**config.mk**
```make
export PLATFORM = ihp-sg13g2
export DESIGN_NAME = multicycle_control
export DESIGN_NICKNAME = d
export VERILOG_FILES = /design/src/rtl/ctrl_pkg.sv /design/src/rtl/ack_timer.sv /design/src/rtl/multicycle_control.sv
export SDC_FILE = /design/constraint.sdc
export NUM_CORES = 1
export LEC_CHECK = 0
export ABC_AREA = 0
export BUFFER_PORTS_ARGS = -buffer_cell sg13g2_buf_2
export CORE_UTILIZATION = 25
export CTS_CLUSTER_SIZE = 8
export DETAILED_ROUTE_END_ITERATION = 12
export PLACE_DENSITY = 0.43
export SLEW_MARGIN = 20
export SYNTH_ARGS = -nofsm -noshare
export SYNTH_HDL_FRONTEND = slang
export SYNTH_SLANG_ARGS = --single-unit
```
**constraint.sdc**
```tcl
create_clock -name clk -period 2 [get_ports clk]
set_input_delay 0.2 -clock clk [delete_from_list [all_inputs] [get_ports clk]]
set_output_delay 0.2 -clock clk [all_outputs]
set_load 0.005 [all_outputs]
```
**src/rtl/ctrl_pkg.sv**
```systemverilog
// Shared types and constants for the multicycle control unit: FSM state
// encoding, RV32I major opcodes, and the ALU / PC-source select encodings.
package ctrl_pkg;

    typedef enum logic [2:0] {
        S_FETCH  = 3'd0,
        S_DECODE = 3'd1,
        S_EXEC   = 3'd2,
        S_MEM    = 3'd3,
        S_WB     = 3'd4,
        S_TRAP   = 3'd5
    } state_t;

    typedef enum logic [1:0] {
        ALU_ADD = 2'b00,
        ALU_SUB = 2'b01,
        ALU_RFN = 2'b10,
        ALU_IFN = 2'b11
    } alu_op_t;

    typedef enum logic [1:0] {
        PC_PLUS4 = 2'b00,
        PC_IMM   = 2'b01,
        PC_RS1   = 2'b10
    } pc_src_t;

    localparam logic [6:0] OP_R      = 7'b0110011;
    localparam logic [6:0] OP_I      = 7'b0010011;
    localparam logic [6:0] OP_LOAD   = 7'b0000011;
    localparam logic [6:0] OP_STORE  = 7'b0100011;
    localparam logic [6:0] OP_BRANCH = 7'b1100011;
    localparam logic [6:0] OP_JAL    = 7'b1101111;
    localparam logic [6:0] OP_JALR   = 7'b1100111;

    // True for every opcode the control unit knows how to sequence.
    function automatic logic is_known_op(input logic [6:0] op);
        case (op)
            OP_R, OP_I, OP_LOAD, OP_STORE,
            OP_BRANCH, OP_JAL, OP_JALR: return 1'b1;
            default:                    return 1'b0;
        endcase
    endfunction

endpackage

```
**src/rtl/ack_timer.sv**
```systemverilog
// Memory acknowledge watchdog. Counts consecutive cycles in which a request
// is outstanding without an ack. 'expired' flags the cycle that would be the
// ACK_TIMEOUT-th such cycle; an ack in that same cycle takes priority because
// 'en' is already low when mem_ack is high. ACK_TIMEOUT = 0 disables it.
module ack_timer #(
    parameter int ACK_TIMEOUT = 15
) (
    input  logic clk,
    input  logic rst,
    input  logic clear,
    input  logic en,
    output logic expired
);

    localparam int TW = (ACK_TIMEOUT > 1) ? $clog2(ACK_TIMEOUT) : 1;
    localparam logic [TW-1:0] LIMIT = TW'((ACK_TIMEOUT > 0) ? ACK_TIMEOUT - 1 : 0);

    logic [TW-1:0] cnt;

    // Wait-cycle counter; restarts whenever the request is satisfied or idle.
    always_ff @(posedge clk) begin
        if (rst || clear) begin
            cnt <= '0;
        end else if (en) begin
            cnt <= cnt + TW'(1);
        end
    end

    assign expired = (ACK_TIMEOUT != 0) && en && (cnt == LIMIT);

endmodule

```
**src/rtl/multicycle_control.sv**
```systemverilog
// Multicycle RV32I control FSM: FETCH -> DECODE -> EXEC -> [MEM] -> [WB].
// Exactly one retire/pc_wr pulse per instruction, a sticky TRAP state for
// memory-ack timeouts, and a retired-instruction counter.
// Build option: define CTRL_ILLEGAL_TRAP_EN to trap on unknown opcodes in
// DECODE; otherwise unknown opcodes retire in EXEC as a NOP.
// Handshake: mem_req is held high in FETCH/MEM until a cycle with mem_ack=1;
// that cycle completes the request. mem_ack is ignored in all other states.
module multicycle_control
    import ctrl_pkg::*;
#(
    parameter int ACK_TIMEOUT = 15,
    parameter int RET_CNT_W   = 32
) (
    input  logic                 clk,
    input  logic                 rst,
    input  logic [6:0]           opcode,
    input  logic                 branch_taken,
    input  logic                 mem_ack,
    output logic                 mem_req,
    output logic                 mem_we,
    output logic                 addr_sel,
    output logic                 ir_wr,
    output logic                 pc_wr,
    output logic                 reg_wr,
    output logic                 alu_src,
    output logic                 mem_to_reg,
    output logic                 uncond_jump,
    output logic [1:0]           alu_op,
    output logic [1:0]           pc_src,
    output logic                 retire,
    output logic                 trap,
    output logic [RET_CNT_W-1:0] ret_cnt,
    output logic [2:0]           state_dbg
);

    state_t               state;
    state_t               state_next;
    logic                 trap_q;
    logic [RET_CNT_W-1:0] ret_q;
    logic                 waiting;
    logic                 expired;

    // A request is waiting when we are in a memory state and no ack arrived.
    assign waiting = ((state == S_FETCH) || (state == S_MEM)) && !mem_ack;

    ack_timer #(.ACK_TIMEOUT(ACK_TIMEOUT)) u_ack_timer (
        .clk     (clk),
        .rst     (rst),
        .clear   (!waiting),
        .en      (waiting),
        .expired (expired)
    );

    // State register, sticky trap flag and retired-instruction counter.
    always_ff @(posedge clk) begin
        if (rst) begin
            state  <= S_FETCH;
            trap_q <= 1'b0;
            ret_q  <= '0;
        end else begin
            state <= state_next;
            if (state_next == S_TRAP) trap_q <= 1'b1;
            if (retire) ret_q <= ret_q + RET_CNT_W'(1);
        end
    end

    // Next-state and output decode from state, opcode and mem_ack.
    always_comb begin
        state_next  = state;
        mem_req     = 1'b0;
        mem_we      = 1'b0;
        addr_sel    = 1'b0;
        ir_wr       = 1'b0;
        pc_wr       = 1'b0;
        reg_wr      = 1'b0;
        alu_src     = 1'b0;
        mem_to_reg  = 1'b0;
        uncond_jump = 1'b0;
        alu_op      = ALU_ADD;
        pc_src      = PC_PLUS4;
        retire      = 1'b0;
        trap        = 1'b0;
        case (state)
            S_FETCH: begin
                mem_req = 1'b1;
                if (mem_ack) begin
                    ir_wr      = 1'b1;
                    state_next = S_DECODE;
                end else if (expired) begin
                    state_next = S_TRAP;
                end
            end
            S_DECODE: begin
                state_next = S_EXEC;
`ifdef CTRL_ILLEGAL_TRAP_EN
                if (!is_known_op(opcode)) state_next = S_TRAP;
`endif
            end
            S_EXEC: begin
                case (opcode)
                    OP_R: begin
                        alu_op     = ALU_RFN;
                        state_next = S_WB;
                    end
                    OP_I: begin
                        alu_src    = 1'b1;
                        alu_op     = ALU_IFN;
                        state_next = S_WB;
                    end
                    OP_LOAD, OP_STORE: begin
                        alu_src    = 1'b1;
                        state_next = S_MEM;
                    end
                    OP_BRANCH: begin
                        alu_op     = ALU_SUB;
                        pc_wr      = 1'b1;
                        pc_src     = branch_taken ? PC_IMM : PC_PLUS4;
                        retire     = 1'b1;
                        state_next = S_FETCH;
                    end
                    OP_JAL: begin
                        pc_src      = PC_IMM;
                        uncond_jump = 1'b1;
                        state_next  = S_WB;
                    end
                    OP_JALR: begin
                        pc_src      = PC_RS1;
                        alu_src     = 1'b1;
                        uncond_jump = 1'b1;
                        state_next  = S_WB;
                    end
                    default: begin
                        // Unknown opcode: retire as a NOP, no register write.
                        pc_wr      = 1'b1;
                        retire     = 1'b1;
                        state_next = S_FETCH;
                    end
                endcase
            end
            S_MEM: begin
                mem_req  = 1'b1;
                addr_sel = 1'b1;
                mem_we   = (opcode == OP_STORE);
                if (mem_ack) begin
                    if (opcode == OP_STORE) begin
                        pc_wr      = 1'b1;
                        retire     = 1'b1;
                        state_next = S_FETCH;
                    end else begin
                        state_next = S_WB;
                    end
                end else if (expired) begin
                    state_next = S_TRAP;
                end
            end
            S_WB: begin
                reg_wr      = 1'b1;
                mem_to_reg  = (opcode == OP_LOAD);
                uncond_jump = (opcode == OP_JAL) || (opcode == OP_JALR);
                pc_wr       = 1'b1;
                pc_src      = (opcode == OP_JAL)  ? PC_IMM :
                              (opcode == OP_JALR) ? PC_RS1 : PC_PLUS4;
                retire      = 1'b1;
                state_next  = S_FETCH;
            end
            S_TRAP: begin
                trap       = trap_q;
                state_next = S_TRAP;
            end
            default: state_next = S_FETCH;
        endcase
        // Reset silences every output, abandoning any instruction in flight.
        if (rst) begin
            mem_req     = 1'b0;
            mem_we      = 1'b0;
            addr_sel    = 1'b0;
            ir_wr       = 1'b0;
            pc_wr       = 1'b0;
            reg_wr      = 1'b0;
            alu_src     = 1'b0;
            mem_to_reg  = 1'b0;
            uncond_jump = 1'b0;
            alu_op      = ALU_ADD;
            pc_src      = PC_PLUS4;
            retire      = 1'b0;
            trap        = 1'b0;
        end
    end

    assign ret_cnt   = rst ? '0 : ret_q;
    assign state_dbg = rst ? 3'd0 : state;

endmodule
```
; ---- Word-level counts from Yosys, hierarchy flattened
; Index checks and enable logic that the tools add are counted.
; Widths: inputs -> output; s select.
[op_classes]
n_eq_ne = 14
muxes = 43
add_sub_neg = 2
reduce_logical = 14
[op_table]
columns = op, n
row1 = $add 32x1->32 const B, 1
row2 = $mux 32, 1
row3 = $mux 1, 25
row4 = $eq 7x7->1 const B, 3
row5 = $mux 3, 5
row6 = $pmux 3 s5, 1
row7 = $eq 7x6->1 const B, 2
row8 = $pmux 2 s3, 2
row9 = $mux 2, 5
row10 = $eq 3x3->1 const B, 3
row11 = $reduce_or 4->1, 2
row12 = $eq 7x2->1 const B, 1
row13 = $eq 7x5->1 const B, 1
row14 = $eq 3x2->1 const B, 2
row15 = $pmux 3 s2, 1
row16 = $reduce_or 2->1, 3
row17 = $reduce_or 6->1, 1
row18 = $add 4x1->4 const B, 1
row19 = $eq 4x4->1 const B, 1
row20 = $pmux 2 s2, 1
row21 = $eq 3x1->1 const B, 1
row22 = $logic_not 3->1, 1
row23 = $logic_or 1x1->1, 3
row24 = $pmux 1 s3, 1
row25 = 3 further kinds, 5
[totals]
inputBits = 11
reg_bits = 40

; ---- Depth between registers and ports, before layout
; Gate-level depths: netlist (run 1).
[depth]
word_depth = 8
ltp_mapped = 7

; ---- Modules after synthesis
; From an unflattened synthesis (run 1), not the netlist that was laid out.
[hier_totals]
cells_unflattened = 335
hier_area_um2 = 5111.1
[by_module_without_submodules]
columns = module, instances, cells_per_inst, seq_area_each_um2, area_per_inst_um2
row1 = multicycle_control, 1, 317, 1763.6, 4760.9
row2 = ack_timer, 1, 18, 196.0, 350.2

; ---- Worst setup path after synthesis (run 1)
; OpenSTA, ideal clock, no wires.
[synth_path]
path_kind = reg2reg
startpoint = reg state[1]
endpoint = reg ret_q[1]
slack_ns = 0.783
period_less_slack_ns = 1.217
path_stages_with_launch = 7
arrival_ns = 1.095
path_cell_list = dfrbpq_1 nor2b_1 and4_1 a21oi_2 buf_4 a21oi_2 mux2_1
[synth_via]
elab_chain_len = 3
[synth_lines]
columns = element, line
row1 = start: declaration, multicycle_control.sv:36  ; state_t state;
row2 = start signal: assignment, multicycle_control.sv:61  ; state <= state_next;
row3 = $eq 3x3->1 or $eq 3x2->1 (tied branches), multicycle_control.sv:83  ; case (state)
row4 = $pmux 1 s3 *, multicycle_control.sv:83
row5 = $mux 1 *, multicycle_control.sv:173  ; if (rst) begin
row6 = end signal: assignment, multicycle_control.sv:63  ; if (retire) ret_q <= ret_q + RET_CNT_W'(1);
row7 = end: declaration, multicycle_control.sv:39  ; logic [RET_CNT_W-1:0] ret_q;
; Mark *: on every way between the ends. The rest lies on a longest branch, timed or not.
; A chain may end at the register's enable or synchronous reset.

; ---- Worst setup path after layout (run 1)
[layout_path]
startpoint = in opcode[5]
endpoint = out pc_wr
[layout_via]
elab_chain_len = 5
[layout_lines]
columns = element, line
row1 = start: declaration, multicycle_control.sv:16  ; input logic [6:0] opcode,
row2 = "$eq 7x6->1, or another cell as far along", "multicycle_control.sv:100, multicycle_control.sv:145"
row3 = $reduce_or 6->1 (no source line) or $mux 1 (tied branches), n/a
row4 = $mux 1 (on tied branches), "multicycle_control.sv:100, multicycle_control.sv:144"
row5 = $pmux 1 s3 *, multicycle_control.sv:83
row6 = $mux 1 *, multicycle_control.sv:173
row7 = end: declaration, multicycle_control.sv:23  ; output logic pc_wr,
; Marked as above.

==> results of run 1 <==
[critical path, delay by kind of cell]
kind / cells / cell delay (ps)
buffers and inverters: 3 / 310
AND/OR/NAND/NOR: 4 / 860
[metal layers]
layer,global-route usage,vias to the layer above,share of wire
Metal4,0,0,0.0023
Metal5,0,-,0
Metal2,0.1143,1164,0.52
Metal1,-,1410,-
Metal3,0.08302,14,0.47
[cell families (layout without fill, tap and decap cells)]
kind of cell | count (synthesis) | count (layout) | synth area share
AND/OR/NAND/NOR | 175 | 175 | 0.3102
XOR/XNOR | 4 | 4 | 0.01114
AO/OA/AOI/OAI | 48 | 48 | 0.1166
other | 1 | 40 | 0.001393
multiplexers | 31 | 31 | 0.1079
buffers and inverters | 39 | 119 | 0.07660
flip-flops | 40 | 40 | 0.3760
[per-stage QoR]
| step | utilization | setup slack, ps | total power, W | instances |
|---|---|---|---|---|
| after detailed placement | 0.2975 | 316.1 | 0.001195 | 448 |
| after global placement | 0.2975 | 357.3 | 0.001195 | 448 |
| after CTS | 0.3080 | 382.8 | 0.001767 | 457 |
| after global routing | 0.3080 | 281.7 | 0.001813 | 457 |
| after floorplan | - | 782.8 | 0.001165 | 377 |
| final | 0.3080 | 432.8 | 0.001743 | 457 |
[sequential cells by signal (all words and copies together), names as in the netlist]
register         flops
state                3
ret_q               32
trap_q               1
u_ack_timer.cnt      4
[layout make-up]
| cell class | count | area [um2] |
|---|---|---|
| inverter | 14 | 76.20 |
| clock buffer | 9 | 212.3 |
| fill | 1406 | 13940 |
| sequential | 40 | 1960 |
| timing repair buffer | 96 | 820.1 |
| multi-input combinational | 258 | 2845 |
| tie | 40 | 290.3 |
[power breakdown]
part | total [W] | switching, W | internal, W
clock | 0.000556 | 0.000225 | 0.000330
combinational | 0.0000918 | 0.0000613 | 0.0000305
sequential | 0.00109 | 0.00000382 | 0.00109
[path summary, 6_finish.rpt]
check                                 end  slack (ps)       from  depth (start not counted)
worst max-delay path                pc_wr         430  opcode[5]                          7
worst max register to register  ret_q[29]         500   state[1]                          6
worst min register to register     trap_q         300     trap_q                          2
worst min-delay path             state[2]         190        rst                          2
[layout by cell type, fill, tap and decap left out]
master / instances
or2_1: 2
nand2b_1: 2
and2_1: 17
nor4_1: 7
and3_1: 5
a22oi_1: 1
buf_2: 64
buf_4: 1
or3_1: 1
nand3_1: 12
a21oi_1: 7
nor2_1: 47
inv_1: 14
nand2_1: 10
a21oi_2: 30
nor3_1: 7
and2_2: 1
o21ai_1: 8
xnor2_1: 1
nand3b_1: 1
nand4_1: 25
tiehi: 40
dfrbpq_1: 40
buf_8: 9
a21o_1: 2
nor2b_1: 29
and4_1: 8
xor2_1: 3
mux2_1: 31
nor2b_2: 1
buf_1: 31
==> summary.md, run 1 <==
| Metric | Value |
|---|---|
| Row count | 37 |
| Metal3 routed WL | 5246 um |
| Hold Vio Cnt, Final | 0 |
| Antenna violations before repair | 0 |
| Worst skew pair latency | 170 ps |
| Nets@finish | 470 |
| Status | finished clean |
| Metal4 routed WL | 26 um |
| # DRC | 0 |
| Yosys top cell by area | dfrbpq_1 |
| Final std cell area, no fill | 6203 um2 |
| Cts hold-fix bufs | 0 |
| Reg clk slew, reported paths | about 30 ps |
| TNS Setup | 0 ps |
| Vias per cell | 5.663 |
| CTS tree | built |
| # Post-CTS Setup Buffers | 0 |
| Final setup viols | 0 |
| Clk buf depth | 2 |
| Syn Std Cell Area | roughly 5200 um2 |
| I/O pin count | 61 |
| Root buffer cell | buf_8 |
| Area Overhead vs Synth | 19.05% |
| Top FF cell, synth | dfrbpq_1 |
| Slew headroom | 0.8386 |
| RSZ-0062 raised after global routing | false |
| CTS Sinks | 40 |
| CP Capture Type | primary output |
| CP Data Required Time | 1800 ps |
| Slew Limit Fails | 0 |
| Yosys reg bits | 40 |
| Initial DRC count | 176 |
| Commonest cells in the synthesized netlist | 47 x nor2_1, 40 x dfrbpq_1, 31 x mux2_1 |
| Chip Width | ~180 um |
| Routed len/inst | 24.25 um |
| Area contributors post-synth | dfrbpq_1 38%, mux2_1 11%, a21oi_2 8.4% |
| Min Clock Period, post-route | about 1600 ps |
| Drt total wl | 11,080 um |
| Most used cell, CP | buf_2 |
| Routability cong. | a little over 0.5 |
| Avg Cell Area, Syn | ~15 um2 |
| Fraction of layout cells with a size suffix above 1 | 0.2319 |
| Detail Placement HPWL | slightly below 9000 um |
| Crit path kind | input port to primary output |
| Pin count of the biggest net entering global routing | 9 |
| Die span in y | between 150 and 200 um |
| Synth warnings | 1 |
| Final antenna-violating net count | 0 |
| Tcrit/Tclk final | 0.7836 |
| Port buffer count | 60 |
| Metal2 WL | around 5800 um |
| Maximum VDD drop | around 8.1 mV |
| Max stage delay on crit path | 320 ps |
| Critical path's slowest cell | nand4_1 |
| Via count | 2,588 |
| GRT Resource Usage Total | 0.04861 |
| Placed cell areas | approximately 6000 um2 |
| PostCTS Resize Cnt | 0 |
| GRT overflow | 0 |
| Max Cap Viol | 0 |
| Htree depth | 3 |
| Worst Hold Slack | 192.5 ps |
| Vias in the first global route | 2,762 |
| Slew of the pin with the lowest slew margin | ~400 ps |
| Post-synth top area share | 0.3760 |
| Most frequent cell after synthesis | nor2_1 |
| Die area | around 32,000 um2 |
| Pre-Repair DR Iteration Count | 4 |
| Critical Path Source Type | input port |
| First-pass GRT wire length | 17,860 um |
| Core box area | 20,140 um2 |
| Crit Path Max Fanout | 8 |
| Power Dens Cells | between 200 and 300 nW/um2 |
| Fmax | 638.1 MHz |
| TritonCTS Buffers | 9 |
| Seq/Total Area, Yosys | 0.3760 |
| Static Leak | around 900 nW |
| # Taps | 0 |
| Hold crit path type | input port to flop |
| Starting Density | 0.2587 |
| Cells along the critical path | buf_2 > nor2b_2 > nand4_1 > nand3_1 > buf_1 > nand2_1 > buf_2 |
| Clock Skews | 4.383 ps |
| Gate Count Post-Synth | 338 |
| ANT cells | 0 |
| Number of distinct library cells after synthesis | 32 |
| Arrival time of the worst setup path | 1370 ps |
| Max-fanout violation count | 0 |
Power figures use the tool's default switching activity.
==> run 2, diff against run 1 <==
--- a/config.mk
+++ b/config.mk
@@ -10,7 +10,7 @@
 export CORE_UTILIZATION = 25
 export CTS_CLUSTER_SIZE = 8
 export DETAILED_ROUTE_END_ITERATION = 12
-export PLACE_DENSITY = 0.43
+export PLACE_DENSITY = 0.44
 export SLEW_MARGIN = 20
 export SYNTH_ARGS = -nofsm -noshare
 export SYNTH_HDL_FRONTEND = slang
==> constraint.sdc (replaced) <==
create_clock -name clk -period 1.3 [get_ports clk]
set_input_delay 0.13 -clock clk [delete_from_list [all_inputs] [get_ports clk]]
set_output_delay 0.13 -clock clk [all_outputs]
set_load 0.005 [all_outputs]
==> run 2 against run 1 <==
Compared with the run above: clock skew shrank 2.1 ps; clock power grew 53%; die area is the same; sequential power grew 54%; register-to-register slack lost 440 ps; critical path depth shrank 1; highest routed layer unchanged.
==> summary.md, run 2 (same netlist as run 1, synthesis figures left out) <==
| Metric | Value |
|---|---|
| Worst Hold End | state[2] |
| Htree depth | 3 (unchanged) |
| Slew Limit Fails | 0 (unchanged) |
| ANT cells | 0 (unchanged) |
| FF-to-FF End | ret_q[26] |
| Maximum VDD drop | 7.876 mV (-2.3%) |
| Final setup viols | 0 (unchanged) |
| Fraction of layout cells with a size suffix above 1 | 0.2560 (+0.02410) |
| Critical Path Source Type | flop |
| Drt total wl | 11,480 um (+3.5%) |
| Root buffer cell | buf_8 |
| Via count | 2,679 (+3.5%) |
| Power Dens Cells | 402.6 nW/um2 (+43%) |
| Max Cap Viol | 0 (unchanged) |
| Slew headroom | 0.9146 (+0.07599) |
| Final antenna-violating net count | 0 (unchanged) |
| Initial DRC count | 97 (-45%) |
| Biggest regs | ret_q (32), u_ack_timer.cnt (4), state (3) |
| Metal4 routed WL | 57 um (+120%) |
| Most common cell after layout, fill and taps aside | buf_2 |
| TritonCTS Buffers | 9 (unchanged) |
| Final std cell area, no fill | 6675 um2 (+7.6%) |
| Static Leak | 861.4 nW (-2.7%) |
| I/O pin count | 61 (unchanged) |
| Die area | 32,180 um2 (unchanged) |
| Place WS | 5.925 ps (-310.1 ps) |
| Crit Path Max Fanout | 5 (-3) |
| Core box area | 20,140 um2 (unchanged) |
| Fmax | ~800 MHz |
| Clk buf depth | 2 (unchanged) |
| Pin count of the biggest net entering global routing | 9 (unchanged) |
| Most frequent cells in the layout | 64 x buf_2, 59 x buf_1, 46 x nor2_1 |
| Area Overhead vs Synth | 28.10% |
| TNS Setup | 0 ps (unchanged) |
| Final worst-path setup slack | 64.69 ps (-368.1 ps) |
| Routed len/inst | 23.14 um (-4.6%) |
| GRT Resource Usage Total | 0.04882 (+0.0002166) |
| Nets@finish | 509 (+8.3%) |
| # Taps | 0 (unchanged) |
| Reg with most FFs | ret_q |
| RSZ-0062 raised after global routing | true |
| Vias in the first global route | 2,823 (+2.2%) |
| Hold Vio Cnt, Final | 0 (unchanged) |
| # DRC | 0 (unchanged) |
| Metal3 routed WL | 5171 um (-1.4%) |
| Slew of the pin with the lowest slew margin | 214.1 ps (-190.5 ps) |
| Pre-Repair DR Iteration Count | 4 (unchanged) |
| Worst Setup SP | ret_q[20] |
| Detail Placement HPWL | 9218 um (+4.6%) |
| Chip Width | 179.4 um (unchanged) |
| Metal2 WL | 6246 um (+7.5%) |
| CP Data Required Time | 1360 ps (-440 ps) |
| GRT overflow | 0 (unchanged) |
| Largest register FFs | 32 (unchanged) |
| Worst reg-to-reg path cell count | 6 (unchanged) |
| Reg clk slew, reported paths | 30 ps (about the same) |
| CP Capture Type | flop |
| CTS Sinks | 40 (unchanged) |
| R2R Setup Slk | 60 ps (-440 ps) |
| Max-fanout violation count | 0 (unchanged) |
| Hold crit path type | input port to flop |
| Min-Delay Path Depth | 3 (+1) |
| Status | finished clean |
| Die span in y | 179.4 um (unchanged) |
| Total chip power | 0.002687 W (+54%) |
| Arrival time of the worst setup path | 1290 ps (-80 ps) |
| Port buffer count | 60 (unchanged) |
| Clock Skews | 2.321 ps (-2.061 ps) |
| Row count | 37 (unchanged) |
| Antenna violations before repair | 0 (unchanged) |
| Tcrit/Tclk final | 0.9502 |
| Crit path kind | flop to flop |
| Hold Crit Start | rst |
| Worst skew pair latency | 170 ps (about the same) |
| Placed cell areas | 6329 um2 (+5.6%) |
| Routability cong. | 0.5241 (+1.2%) |
| Vias per cell | 5.401 (-4.6%) |
| First-pass GRT wire length | 17,800 um (-0.36%) |
| Min Clock Period, post-route | 1235 ps |
| Starting Density | 0.2587 (unchanged) |
| Reg-to-Reg Start | ret_q[20] |
| CTS tree | built |
## run 2: repair_timing
item                                    4_1_cts  5_1_grt
hold buffers                                  0        0
endpoints found under the setup margin        4       11
gates resized for setup                       3        9
pin swaps                                     1        8
setup buffers                                 0       12
## run 2: worst max-delay path: stages, from the launching register on
cell and delay [ps]:
dfrbpq_1 190, nand4_1 150, buf_4 130, nor3_1 180, nand4_1 200, a21oi_2 110
mux2_1 170
## run 2: power breakdown
group / total (W) / switching, W / internal (W)
Clock: 0.000852 / 0.000343 / 0.000508
Sequential: 0.00168 / 0.00000586 / 0.00168
Combinational: 0.000151 / 0.0000950 / 0.0000556
Total: 0.00269 / 0.000444 / 0.00224
## run 2: routing by layer
layer   share of wire  up-vias  track usage
Metal5              0        -            0
Metal1              -     1491            -
Metal2           0.54     1173       0.1178
Metal3           0.45       15      0.08105
Metal4         0.0050        0            0
## run 2: area by class of cell
type	count	area [um2]
Sequential cell	40	1965
Tie cell	40	290.3
Inverter	14	76.20
Multi-Input combinational cell	258	2872
Timing Repair Buffer	135	1259
Clock buffer	9	212.3
Fill cell	1389	13460
## run 2: worst max-delay path by stage
stage,to,slack (ps),depth (start not counted)
global route,ret_q[24],-20,6
global placement,ret_q[26],-20,6
CTS,ret_q[31],2,6
detailed placement,ret_q[28],6,6
floorplan,ret_q[1],80,6
finish,ret_q[26],60,6
## run 2: metrics by stage
stage	hold slack (ps)	cells	utilization
floorplan	257.8	377	-
CTS	194.6	484	0.3251
detailed placement	290.6	475	0.3142
global placement	286.8	475	0.3142
finish	211.2	496	0.3314
global route	202.6	496	0.3314
==> run 3, diff against run 2 <==
--- a/config.mk
+++ b/config.mk
@@ -14,4 +14,5 @@
 export SLEW_MARGIN = 20
 export SYNTH_ARGS = -nofsm -noshare
 export SYNTH_HDL_FRONTEND = slang
+export SYNTH_HIERARCHICAL = 1
 export SYNTH_SLANG_ARGS = --single-unit
==> run 3 against run 2 <==
Compared with the run above: global-route usage hardly changed; critical path depth grew 5; die area is 1.5% lower; setup slack worse by 14 ps; via count increased by 1.4%; wire length is 2.8% lower; first-iteration DRC count shrank 1.0%.
==> summary.md, run 3 <==
| Metric | Value |
|---|---|
| Status | finished clean |
| Hold Crit Start | rst |
| Number of distinct library cells after synthesis | 34 (+6.3%) |
| Mux cell area share after synthesis | 0.1100 (+0.002109) |
| Largest family of logic cells by synthesized area | simple AND/OR/NAND/NOR gates |
| FF-to-FF End | state[0] |
| Compound-Gate Fraction of Synth Area | 0.09654 (-0.02010) |
| Row count | 37 (unchanged) |
| Yosys top cell by area | dfrbpq_1 |
| Die area | 31,680 um2 (-1.5%) |
| Metal3 routed WL | 5477 um (+5.9%) |
| Detail Placement HPWL | 8870 um (-3.8%) |
| Slew headroom | 0.9295 (+0.01490) |
| Routability cong. | 0.5235 (-0.11%) |
| Slew Limit Fails | 0 (unchanged) |
| Metal2 WL | 5645 um (-9.6%) |
| Post-synth top area share | 0.3834 (+0.007348) |
| Max Cap Viol | 0 (unchanged) |
| Worst Hold End | state[0] |
| Fmax | 800.1 MHz (-1.2%) |
| Min-Delay Path Depth | 3 (unchanged) |
| Top FF cell, synth | dfrbpq_1 |
| Area Overhead vs Synth | 31.13% |
| Clk buf depth | 2 (unchanged) |
| Arrival time of the worst setup path | 1300 ps (about the same) |
| # DRC | 0 (unchanged) |
| Tcrit/Tclk final | 0.9614 (+0.01114) |
| Reg clk slew, reported paths | 30 ps (about the same) |
| Hold crit path type | input port to flop |
| Port buffer count | 60 (unchanged) |
| Clock Skews | 4.384 ps (+2.063 ps) |
| Min Clock Period, post-route | 1250 ps (+14.48 ps) |
| Vias per cell | 5.370 (-0.59%) |
| Top routing layer in use | Metal4 |
| Worst Hold Slack | 254.4 ps (+43.18 ps) |
| ANT cells | 0 (unchanged) |
| Crit path kind | flop to flop |
| Root buffer cell | buf_8 |
| Max-fanout violation count | 0 (unchanged) |
| Cts hold-fix bufs | 0 (unchanged) |
| Most frequent cells in the layout | 73 x buf_2, 63 x buf_1, 41 x nor2_1 |
| Area contributors post-synth | dfrbpq_1 38%, mux2_1 11%, nor2b_1 6.2% |
| Placed cells | 480 (+1.1%) |
| TritonCTS Buffers | 9 (unchanged) |
| Reg-to-Reg Start | state[0] |
| Core box area | 19,940 um2 (-1.0%) |
| Xor and xnor area share after synthesis | 0.01420 (+0.003058) |
| CTS Sinks | 40 (unchanged) |
| RSZ-0062 raised after global routing | true |
| # Taps | 0 (unchanged) |
| Via count | 2,717 (+1.4%) |
| Seq/Total Area, Yosys | 0.3834 (+0.007348) |
| CTS tree | built |
| Commonest cells in the synthesized netlist | 43 x nor2_1, 40 x dfrbpq_1, 35 x nor2b_1 |
| Most common cell after layout, fill and taps aside | buf_2 |
| Static Leak | 851.0 nW (-1.2%) |
| Placed cell areas | 6198 um2 (-2.1%) |
| Critical path's slowest cell | dfrbpq_2 |
| Hold Vio Cnt, Final | 0 (unchanged) |
| Final antenna-violating net count | 0 (unchanged) |
| Metal4 routed WL | 30 um (-47%) |
| Layout Cells excl Fill | 506 (+2.0%) |
| Most frequent cell after synthesis | nor2_1 |
| Max stage delay on crit path | 190 ps (about the same) |
| Antenna violations before repair | 0 (unchanged) |
| Crit path buf inv count | 1 (unchanged) |
| Filler cells | 1,355 (-2.4%) |
| GRT Resource Usage Total | 0.04835 (-0.0004746) |
| Nets@finish | 519 (+2.0%) |
| Biggest regs | ret_q (32), u_ack_timer/cnt (4), state (3) |
| Routed len/inst | 22.04 um (-4.7%) |
| Maximum VDD drop | 4.698 mV (-40%) |
| Vias in the first global route | 2,938 (+4.1%) |
| Die span in y | 178.0 um (-0.77%) |
| Delay-heaviest family, CP | simple AND/OR/NAND/NOR gates |
| Pin count of the biggest net entering global routing | 9 (unchanged) |
| Starting Density | 0.2563 (-0.002391) |
| Initial DRC count | 96 (-1.0%) |
| Util after Layout | 0.3362 (+0.004713) |
| Worst reg-to-reg path cell count | 11 (+5) |
| Worst skew pair latency | 170 ps (about the same) |
| CP Data Required Time | 1350 ps (about the same) |
| Cells along the critical path | xor2_1 > nor2_2 > nand2b_1 > inv_2 > nand4_1 > nor2_1 > or2_1 > nor2b_1 > a21oi_1 > or3_1 > a21oi_2 |
| Largest register FFs | 32 (unchanged) |
| Final setup viols | 0 (unchanged) |
| Simple-gate share of the synthesized area | 0.3223 (+0.01210) |
| Htree depth | 3 (unchanged) |
| Critical Path Source Type | flop |
| CP Capture Type | flop |
| Power Dens Cells | 401.2 nW/um2 (-0.34%) |
| R2R Setup Slk | 50 ps (about the same) |
| Yosys reg bits | 40 (unchanged) |
| Final std cell area, no fill | 6702 um2 (+0.41%) |
| Avg Cell Area, Syn | 15.26 um2 (-1.0%) |
| Gate Count Post-Synth | 335 (-0.89%) |
| Slew of the pin with the lowest slew margin | 176.7 ps (-37.36 ps) |
| Reg with most FFs | ret_q |
| Synth warnings | 4 (+3) |
| GRT overflow | 0 (unchanged) |
| Crit Path Max Fanout | 4 (-1) |
| I/O pin count | 61 (unchanged) |
| Fraction of layout cells with a size suffix above 1 | 0.2569 (+0.0008686) |
| First-pass GRT wire length | 17,650 um (-0.81%) |
| Pre-Repair DR Iteration Count | 4 (unchanged) |
| Drt total wl | 11,150 um (-2.8%) |
| Syn Std Cell Area | 5111 um2 (-1.9%) |
| Chip Width | 178.0 um (-0.77%) |
==> run 3: cell types whose count changed after synthesis, moves of 3 or more <==
cell,previous run,this run
a21oi_2,30,10
a21oi_1,7,26
nand4_1,25,17
nor2b_1,29,35
nand3_1,12,17
and3_1,5,9
nor2_1,47,43
and2_1,17,14
buf_1,13,10
inv_1,14,11
nor3_1,7,10
==> run 3: cell families after synthesis <==
| logic type | after synthesis |
|---|---|
| compound gates | 47 |
| xor+xnor | 5 |
| buf+inv | 33 |
| flops | 40 |
| mux | 31 |
| other cells | 2 |
| simple gates | 177 |
==> run 3: through the flow <==
step                total power [W]  worst slack, ps  TNS (ps)
finish                     0.002689            50.21         0
global route               0.002786           -32.89    -176.3
CTS                        0.002705           0.6398         0
detailed placement         0.001839           -18.54    -35.45
global placement           0.001840            9.341         0
floorplan                  0.001786           -48.08    -48.08
==> run 3: cell type report <==
class / count / area, um2 / area share
Multi-Input combinational cell: 260 / 2872 / 0.4285
Sequential cell: 40 / 1965 / 0.2932
Timing Repair Buffer: 146 / 1301 / 0.1941
Tie cell: 40 / 290.3 / 0.04331
Clock buffer: 9 / 212.3 / 0.03167
Inverter: 11 / 61.69 / 0.009204
==> run 3: worst max-delay path by stage <==
stage                     startpoint        end  cells after the start
after global routing        state[0]   state[0]                     11
final                       state[0]   state[0]                     11
after detailed placement    state[1]  ret_q[14]                      6
after global placement      state[1]  ret_q[14]                      6
after CTS                   state[1]  ret_q[14]                      7
after floorplan             state[0]   state[0]                     12
==> run 3: where the power goes <==
group	internal, W	switching, W
Sequential	0.00168	0.00000385
Clock	0.000508	0.000342
Combinational	0.0000624	0.0000968
Total	0.00225	0.000442
==> run 3: layer usage <==
layer   vias to the layer above  track usage
Metal1                     1499            -
Metal3                       14      0.08461
Metal4                        0            0
Metal5                        -            0
Metal2                     1204       0.1111
==> run 3: worst register-to-register path, delay by kind of cell (launching register included) <==
kind | cells | stage delay (ps)
and+or+nand+nor | 7 | 680
DFF | 1 | 190
AOI/OAI and AO/OA | 2 | 100
xor gates and xnor gates | 1 | 120
buffers and inverters | 1 | 40
==> run 3: what timing repair did <==
item | in CTS | in global routing
gates resized for setup | 1 | 33
setup buffers | 4 | 13
setup endpoints to repair | 14 | 34
pin swaps | 1 | 14
